[config.mk]
export PLATFORM = ihp-sg13g2
export DESIGN_NAME = pipe_hazard_ctrl_flat
export DESIGN_NICKNAME = d
export VERILOG_FILES = /design/src/rtl/pipe_hazard_ctrl_pkg.sv /design/src/rtl/pipe_hazard_ctrl_if.sv /design/src/rtl/pipe_hazard_ctrl_hazard_detect.sv /design/src/rtl/pipe_hazard_ctrl.sv /design/src/flat_wrapper.sv
export SDC_FILE = /design/constraint.sdc
export NUM_CORES = 1
export LEC_CHECK = 0
export BUFFER_PORTS_ARGS = -buffer_cell sg13g2_buf_2
export CAP_MARGIN = 20
export CELL_PAD_IN_SITES_DETAIL_PLACEMENT = 2
export CELL_PAD_IN_SITES_GLOBAL_PLACEMENT = 2
export CORE_UTILIZATION = 29
export DETAILED_ROUTE_END_ITERATION = 12
export PLACE_DENSITY = 0.78
export REMOVE_ABC_BUFFERS = 1
export SLEW_MARGIN = 40
export SYNTH_ARGS = -nofsm -noshare
export SYNTH_HDL_FRONTEND = slang
export SYNTH_HIERARCHICAL = 1
export SYNTH_SLANG_ARGS = --single-unit
[constraint.sdc]
create_clock -name clk -period 1.06 [get_ports clk]
set_input_delay 0.053 -clock clk [delete_from_list [all_inputs] [get_ports clk]]
set_output_delay 0.053 -clock clk [all_outputs]
set_load 0.05 [all_outputs]
[src/rtl/pipe_hazard_ctrl_pkg.sv]
// Shared types and constants for the pipeline hazard controller.
package pipe_ctrl_pkg;

  typedef enum logic [1:0] {
    RUN      = 2'd0,
    MEM_WAIT = 2'd1,
    HALT     = 2'd2
  } pipe_state_e;

  localparam logic [4:0] REG_X0 = 5'd0;

  typedef struct packed {
    logic pc_en;
    logic if_id_en;
    logic id_ex_en;
    logic ex_mem_en;
    logic mem_wb_en;
    logic if_id_flush;
    logic id_ex_flush;
    logic ex_mem_flush;
    logic mem_wb_flush;
  } pipe_ctl_t;

  localparam pipe_ctl_t CTL_RUN    = 9'b11111_0000;
  localparam pipe_ctl_t CTL_BRANCH = 9'b11111_1110;
  localparam pipe_ctl_t CTL_BUBBLE = 9'b00111_0100;
  localparam pipe_ctl_t CTL_STALL  = 9'b00001_0001;
  localparam pipe_ctl_t CTL_RESET  = 9'b00000_1111;
  localparam pipe_ctl_t CTL_HALT   = 9'b00000_0000;

endpackage

[src/rtl/pipe_hazard_ctrl_if.sv]
// Data-memory request/ready handshake between the
// hazard controller (master) and the data memory (slave).
interface pipe_hazard_ctrl_if;
  logic dmem_req;
  logic dmem_ready;

  modport master (
    output dmem_req,
    input  dmem_ready
  );

  modport slave (
    input  dmem_req,
    output dmem_ready
  );
endinterface

[src/rtl/pipe_hazard_ctrl_hazard_detect.sv]
// Combinational load-use comparator between the ID
// source operands and the load destination in EX.
module hazard_detect
  import pipe_ctrl_pkg::*;
(
  input  logic [4:0] id_rs1,
  input  logic [4:0] id_rs2,
  input  logic       id_uses_rs1,
  input  logic       id_uses_rs2,
  input  logic [4:0] ex_rd,
  input  logic       ex_mem_to_reg,
  output logic       load_use
);

  logic hit1;
  logic hit2;

  assign hit1 = id_uses_rs1 && (id_rs1 == ex_rd);
  assign hit2 = id_uses_rs2 && (id_rs2 == ex_rd);

  assign load_use = ex_mem_to_reg
                 && (ex_rd != REG_X0)
                 && (hit1 || hit2);

endmodule

[src/rtl/pipe_hazard_ctrl.sv]
// Pipeline enable/flush controller: branch flush, dmem wait
// with timeout, load-use bubble. Optional PIPE_PERF_CNT_EN.
module pipe_hazard_ctrl
  import pipe_ctrl_pkg::*;
#(
  parameter int WAIT_LIMIT = 255,
  parameter int CNT_W      = 32
) (
  input  logic              clk,
  input  logic              reset_n,
  input  logic [4:0]        id_rs1,
  input  logic [4:0]        id_rs2,
  input  logic              id_uses_rs1,
  input  logic              id_uses_rs2,
  input  logic [4:0]        ex_rd,
  input  logic              ex_mem_to_reg,
  input  logic              mem_access,
  input  logic              mem_do_branch,
  pipe_hazard_ctrl_if.master dmem,
  output logic              pc_en,
  output logic              if_id_en,
  output logic              id_ex_en,
  output logic              ex_mem_en,
  output logic              mem_wb_en,
  output logic              if_id_flush,
  output logic              id_ex_flush,
  output logic              ex_mem_flush,
  output logic              mem_wb_flush,
  output logic              mem_timeout,
  output logic [1:0]        state
`ifdef PIPE_PERF_CNT_EN
  ,
  output logic [CNT_W-1:0]  stall_cycles,
  output logic [CNT_W-1:0]  flush_events
`endif
);

  localparam int WCNT_W = $clog2(WAIT_LIMIT + 1);
  localparam logic [WCNT_W-1:0] WCNT_MAX = WCNT_W'(WAIT_LIMIT);
  localparam logic [WCNT_W-1:0] WCNT_ONE = WCNT_W'(1);

  pipe_state_e       state_q, state_d;
  logic [WCNT_W-1:0] wcnt_q, wcnt_d;
  pipe_ctl_t         ctl_core;
  pipe_ctl_t         ctl;
  logic              req_core;
  logic              load_use;

  hazard_detect u_hazard_detect (
    .id_rs1        (id_rs1),
    .id_rs2        (id_rs2),
    .id_uses_rs1   (id_uses_rs1),
    .id_uses_rs2   (id_uses_rs2),
    .ex_rd         (ex_rd),
    .ex_mem_to_reg (ex_mem_to_reg),
    .load_use      (load_use)
  );

  always_comb begin
    state_d  = state_q;
    wcnt_d   = wcnt_q;
    ctl_core = CTL_RUN;
    req_core = mem_access && !mem_do_branch;
    unique case (state_q)
      RUN: begin
        if (mem_do_branch) begin
          ctl_core = CTL_BRANCH;
        end else if (mem_access && !dmem.dmem_ready) begin
          ctl_core = CTL_STALL;
          state_d  = MEM_WAIT;
          wcnt_d   = WCNT_ONE;
        end else if (load_use) begin
          ctl_core = CTL_BUBBLE;
        end
      end
      MEM_WAIT: begin
        // Branch here is a protocol violation and is ignored.
        req_core = 1'b1;
        if (dmem.dmem_ready) begin
          state_d = RUN;
          wcnt_d  = '0;
        end else begin
          ctl_core = CTL_STALL;
          if (wcnt_q == WCNT_MAX) state_d = HALT;
          else                    wcnt_d  = wcnt_q + WCNT_ONE;
        end
      end
      HALT: begin
        ctl_core = CTL_HALT;
        req_core = 1'b0;
      end
      default: begin
        state_d = RUN;
        wcnt_d  = '0;
      end
    endcase
  end

  always_ff @(posedge clk or negedge reset_n) begin
    if (!reset_n) begin
      state_q <= RUN;
      wcnt_q  <= '0;
    end else begin
      state_q <= state_d;
      wcnt_q  <= wcnt_d;
    end
  end

  // Reset overrides everything, combinationally.
  assign ctl = reset_n ? ctl_core : CTL_RESET;
  assign dmem.dmem_req = reset_n && req_core;

  assign pc_en        = ctl.pc_en;
  assign if_id_en     = ctl.if_id_en;
  assign id_ex_en     = ctl.id_ex_en;
  assign ex_mem_en    = ctl.ex_mem_en;
  assign mem_wb_en    = ctl.mem_wb_en;
  assign if_id_flush  = ctl.if_id_flush;
  assign id_ex_flush  = ctl.id_ex_flush;
  assign ex_mem_flush = ctl.ex_mem_flush;
  assign mem_wb_flush = ctl.mem_wb_flush;

  assign mem_timeout = (state_q == HALT);
  assign state       = state_q;

`ifdef PIPE_PERF_CNT_EN
  logic [CNT_W-1:0] stall_q, stall_d;
  logic [CNT_W-1:0] flush_q, flush_d;

  always_comb begin
    stall_d = stall_q;
    flush_d = flush_q;
    if (!ctl_core.pc_en && state_q != HALT && !(&stall_q))
      stall_d = stall_q + 1'b1;
    if (mem_do_branch && state_q == RUN && !(&flush_q))
      flush_d = flush_q + 1'b1;
  end

  always_ff @(posedge clk or negedge reset_n) begin
    if (!reset_n) begin
      stall_q <= '0;
      flush_q <= '0;
    end else begin
      stall_q <= stall_d;
      flush_q <= flush_d;
    end
  end

  assign stall_cycles = stall_q;
  assign flush_events = flush_q;
`endif

endmodule
[src/flat_wrapper.sv]
// flat-port wrapper written by rule: the top's interface ports become plain ports
module pipe_hazard_ctrl_flat import pipe_ctrl_pkg::*;
#(
  parameter int WAIT_LIMIT = 255,
  parameter int CNT_W      = 32
)
  (clk, reset_n, id_rs1, id_rs2, id_uses_rs1, id_uses_rs2, ex_rd, ex_mem_to_reg, mem_access, mem_do_branch, pc_en, if_id_en, id_ex_en, ex_mem_en, mem_wb_en, if_id_flush, id_ex_flush, ex_mem_flush, mem_wb_flush, mem_timeout, state, dmem_dmem_req, dmem_dmem_ready);
  pipe_hazard_ctrl_if dmem_i ();
  input  logic clk;
  input  logic reset_n;
  input  logic [4:0] id_rs1;
  input  logic [4:0] id_rs2;
  input  logic id_uses_rs1;
  input  logic id_uses_rs2;
  input  logic [4:0] ex_rd;
  input  logic ex_mem_to_reg;
  input  logic mem_access;
  input  logic mem_do_branch;
  output logic pc_en;
  output logic if_id_en;
  output logic id_ex_en;
  output logic ex_mem_en;
  output logic mem_wb_en;
  output logic if_id_flush;
  output logic id_ex_flush;
  output logic ex_mem_flush;
  output logic mem_wb_flush;
  output logic mem_timeout;
  output logic [1:0] state;
  output wire logic [$bits(dmem_i.dmem_req)-1:0] dmem_dmem_req;
  input wire logic [$bits(dmem_i.dmem_ready)-1:0] dmem_dmem_ready;
  assign dmem_dmem_req = dmem_i.dmem_req;
  assign dmem_i.dmem_ready = dmem_dmem_ready;
  pipe_hazard_ctrl #(.WAIT_LIMIT(WAIT_LIMIT), .CNT_W(CNT_W)) u_core (.clk(clk), .reset_n(reset_n), .id_rs1(id_rs1), .id_rs2(id_rs2), .id_uses_rs1(id_uses_rs1), .id_uses_rs2(id_uses_rs2), .ex_rd(ex_rd), .ex_mem_to_reg(ex_mem_to_reg), .mem_access(mem_access), .mem_do_branch(mem_do_branch), .dmem(dmem_i), .pc_en(pc_en), .if_id_en(if_id_en), .id_ex_en(id_ex_en), .ex_mem_en(ex_mem_en), .mem_wb_en(mem_wb_en), .if_id_flush(if_id_flush), .id_ex_flush(id_ex_flush), .ex_mem_flush(ex_mem_flush), .mem_wb_flush(mem_wb_flush), .mem_timeout(mem_timeout), .state(state));
endmodule
# [Word level (Yosys, flattened, before mapping)]
# Index checks and enable logic that the tools add are counted.
[op_classes] magnitude_cmp=0 mul=0 n_shift=0 eq_ne=9 add_sub_neg=1 bitwise_logic=1 n_reduce_logical=14 n_mux=17 n_div=0
[ops] op="2-to-1 mux 9 bit" count=5
[ops] op="2-to-1 mux 8 bit" count=4
[ops] op="one-hot mux 9 bit (3 select lines)" count=1
[ops] op="one-hot mux 8 bit (3 select lines)" count=1
[ops] op="equality test 5 bit" count=2
[ops] op="adder 8 x 1 -> 8 bit, second input constant" count=1
[ops] op="equality test 8 bit, second input constant" count=1
[ops] op="2-to-1 mux 2 bit" count=4
[ops] op="AND reduction 4 bit" count=2
[ops] op="logical AND 1 bit" count=7
[ops] op="one-hot mux 2 bit (3 select lines)" count=1
[ops] op="nonzero test 5 bit" count=1
[ops] op="!= test 3 x 2 -> 1 bit, second input constant" count=1
[ops] op="!= test 3 bit, second input constant" count=1
[ops] op="equality test 2 x 1 -> 1 bit, second input constant" count=1
[ops] op="equality test 2 bit, second input constant" count=1
[ops] op="logical NOT 1 bit" count=2
[ops] op="logical NOT 2 bit" count=1
[ops] op="!= test 2 x 1 -> 1 bit, second input constant" count=1
[ops] op="!= test 2 bit, second input constant" count=1
[ops] op="one-hot mux 1 bit (2 select lines)" count=1
[ops] op="logical OR 1 bit" count=1
[ops] op="NOT 1 bit" count=1
[word_totals] ram_bits=0 register_bits=10 n_memories=0 elab_cells=44 latchBits=0 output_inout_bits=13 romBits=0

# [Depth between registers and ports, before layout]
[depth] depth_word=9 ltp_mapped=8 mapped_depth_nobuf=7

# [Cells and area by module]
# Netlist, hierarchy kept.
[modules_own_cells] mod="pipe_hazard_ctrl" area_each_um2=1195.6 seq_area_each_um2=489.9 instances=1 cells_per_inst=88
[modules_own_cells] mod="hazard_detect" area_each_um2=239.5 seq_area_each_um2=0.0 instances=1 cells_per_inst=17

# [Worst setup path before layout]
# OpenSTA, ideal clock, no wires.
[synth_timing] path_kind="reg2out" from="register u_core.state_q[1] (netlist: u_core/state[1])" to="output port id_ex_en" required_time_ps=1007 arrival_time_ps=1584 path_buffers=1 path_slack_ps=-577 stages_incl_launch_ff=6 cell_sequence="dfrbpq_1 nor2_2 o21ai_1 nand2_1 nor2_1 buf_1"
[synth_between] elab_chain_cells=3 word_cells_on_any_way=5
[synth_lines] element="start: declaration" line_no="pipe_hazard_ctrl.sv:42" rtl="pipe_state_e state_q, state_d;"
[synth_lines] element="start signal: assignment" line_no="pipe_hazard_ctrl.sv:104" rtl="state_q <= state_d;"
[synth_lines] element="equality test 2 bit (tied with other cells)" line_no="pipe_hazard_ctrl.sv:64" rtl="unique case (state_q)"
[synth_lines] element="one-hot mux 9 bit (3 select lines) *" line_no="pipe_hazard_ctrl.sv:64"
[synth_lines] element="2-to-1 mux 9 bit *" line_no="pipe_hazard_ctrl.sv:110" rtl="assign ctl = reset_n ? ctl_core : CTL_RESET;"
[synth_lines] element="end: declaration" line_no="flat_wrapper.sv:21" rtl="output logic id_ex_en;"
# Every way passes the cells marked *; elsewhere a longest branch is shown, timed or not.

# [Worst setup path in the final report]
[layout_timing] from="register u_core.state_q[1] (netlist: u_core/state[1])" to="output port ex_mem_en"
[layout_between] elab_chain_cells=3 word_cells_on_any_way=5
[layout_lines] element="equality test 2 bit (tied with other cells)" line_no="pipe_hazard_ctrl.sv:64"
[layout_lines] element="one-hot mux 9 bit (3 select lines) *" line_no="pipe_hazard_ctrl.sv:64"
[layout_lines] element="2-to-1 mux 9 bit *" line_no="pipe_hazard_ctrl.sv:110"
[layout_lines] element="end: declaration" line_no="flat_wrapper.sv:22" rtl="output logic ex_mem_en;"
# Marks and branches as above.

==> flow_metrics.tcl <==
set metrics [dict create \
    status "finished, final reports clean" \
    max_cap_viol_count 0 \
    die_h_um 105 \
    avgSynthCellArea_um2 13.7 \
    ios 36 \
    hold_viol 0 \
    grt-ovfl-total 0 \
    fin_cells 146 \
    clock-sinks 10 \
    startpoint "u_core/state[1]" \
    drc 0 \
    ys.flop_type "dfrbpq_1" \
    peakVddDrop_mv 4.33 \
    maxClockFrequency_mhz 1020 \
    routed_via_density 5.79 \
    grt_pass1_vias 925 \
    p_comb_share_pct 36.0 \
    gp_congestion 0.546 \
    wl_mm 3.93 \
    period_needed_ps 983 \
    yosysSeqAreaShare_pct 34.1 \
    die_w_um 105 \
    clk_pin_slew_worst_paths_ps 40 \
    p_leak_nw 186 \
    drv_fanout 0 \
    via_count 845 \
    antenna_found_initial 0 \
    ys_warn_count 5 \
    syn2layout_area_growth_pct 27.6 \
    n_tap_cell 0 \
    cts_tree "built" \
    syn_inst 105 \
    synthDistinctLibCells 27 \
    core_region_area_um2 4770 \
    r2r_start "u_core/wcnt_q[5]" \
    reg2reg_to "u_core/wcnt_q[1]" \
    maxSlewViolCount 0 \
    worstSkewPairLatency_ps 170 \
    drive_gt1_share_pct 34.2 \
    pwr-share-seq_pct 49.4 \
    mostFrequentLayoutCell "buf_2" \
    final_nets 171 \
    relSlewSlack_pct 90.3 \
    synth_area_um2 1440 \
    cp_data_required_time_ps 1010 \
    cts_buffers 3 \
    grt_pass1_wl_mm 6.15 \
    htree_levels 1 \
    total_power_mw 1.33 \
    dieArea_um2 11100 \
    clock_power_share_pct 14.6 \
    dp.cells 142 \
    rrSetupSlack_ps 90 \
    drtIter0Drc 34 \
    startpoint_type "register" \
    p_sw_share_pct 34.6 \
    tightest_slew_ps 244 \
    worst-r2r-cell-count 4 \
    hold_buffers 0 \
    p_int_mw 0.868 \
    num_rows 18 \
    hold_class "input port to asynchronous set/reset pin" \
    antennaDiodeCount 0 \
    clockRootBuffer "buf_4" \
    place_area_um2 1750 \
    grt_max_degree 9 \
    place.port_buffers 35 \
    grt_usage_pct 5.04 \
    path_class "register to output port" \
    rsz0062_at_grt "no" \
    crit_path_end "ex_mem_en" \
    ys_seq_elements 10 \
    power.density_nw_per_um2 725 \
    final_cell_mix "buf_2 (34), a21oi_1 (11), o21ai_1 (9), nor2_1 (9), dfrbpq_1 (9)" \
    clock_path_buffers 2 \
    endpoint_kind "output port" \
    drtPass1Iterations 4 \
    cp.arrival_ps 930 \
    wl_per_cell_um 26.9 \
    ant_nets 0 \
    switchingPower_mw 0.460 \
    dpl.hpwl_mm 3.38 \
    postLayoutCellArea_um2 1830 \
    setup_viol 0 \
    finalSetupTns_ps 0 \
    fin_crit_sh_pct 92.7 \
    start_util_pct 30.1 \
    path_max_fanout 6 \
    skew_ps 2.04 \
]
-- power groups by stage --
| stage | Combinational [mW] | Sequential [mW] | Clock, mW |
|---|---|---|---|
| finish | 0.478 | 0.656 | 0.194 |
| global route | 0.518 | 0.666 | 0.214 |
| CTS | 0.468 | 0.652 | 0.198 |
| detailed placement | 0.467 | 0.658 | 0 |
| global placement | 0.449 | 0.657 | 0 |
| floorplan | 0.271 | 0.674 | 0 |
-- state kept, by name (all words and copies together) (netlist names) --
| name | flops |
|---|---|
| u_core/wcnt_q | 8 |
| u_core/state | 2 |
-- cell usage after synthesis (2+ instances only) --
library cell  count  area (µm²)
nand2b_1          3        27.2
inv_1             7        38.1
nand4_1           4        43.5
xnor2_1           2        29.0
nand2_1           6        43.5
nand3_1           8        72.6
xor2_1            8         116
dfrbpq_1         10         490
and2_1            4        36.3
buf_1             3        21.8
nor2_1           10        72.6
nor4_2            2        43.5
o21ai_1           9        81.6
and4_1            2        29.0
a21oi_1          12         109
a22oi_1           2        21.7
nor2b_1           3        27.2
-- cell type report --
type	instances	area (µm²)
clock buffer	3	43.5
multi-input combinational	83	862
timing repair buffer	43	396
inverter	7	38.1
fill	353	2940
sequential	10	492
-- timing repair --
item                                   in CTS  in global routing
endpoints found under the hold margin       0                  0
setup endpoints to repair                   0                 11
setup buffers                               0                  1
gates resized for setup                     0                  7
-- through the flow --
| stage | hold slack [ps] | setup WS, ps | util [%] |
|---|---|---|---|
| after floorplan | 150 | -568 | - |
| after global placement | 288 | 80.3 | 36.7 |
| after detailed placement | 291 | 59.2 | 36.7 |
| after CTS | 115 | 2.04 | 37.6 |
| after global routing | 118 | 7.51 | 38.4 |
| final | 116 | 77.4 | 38.4 |
-- how the worst min path moves through the flow --
stage / start / end / slack [ps] / cells past startpoint
after floorplan: reset_n / u_core/state[0] / 150 / 0
after global placement: reset_n / u_core/wcnt_q[0] / 290 / 1
after detailed placement: reset_n / u_core/state[0] / 290 / 1
after CTS: reset_n / u_core/wcnt_q[0] / 120 / 1
after global routing: reset_n / u_core/wcnt_q[0] / 120 / 1
final: reset_n / u_core/state[0] / 120 / 1
-- critical path: stages (launching register included) --
cell and delay (ps):
dfrbpq_1 200, buf_1 150, nor2b_1 180, nor2_1 90, buf_2 150
-- logic make-up (layout without fill, tap and decap cells) --
logic type / count (synthesis) / count (layout) / synth area share, %
and+or+nand+nor: 48 / 48 / 32.5
AOI/OAI and AO/OA: 25 / 25 / 16.8
buffers and inverters: 12 / 53 / 6.45
xor gates and xnor gates: 10 / 10 / 10.1
DFF: 10 / 10 / 34.1
-- per-layer routing --
layer | wire (µm) | global-route usage [%] | vias to the layer above
Metal5 | 0 | 0 | -
Metal4 | 0 | 0 | 0
Metal3 | 1660 | 8.01 | 0
Metal2 | 2270 | 12.7 | 390
Metal1 | - | - | 455
(Power assumes the default switching activity.)
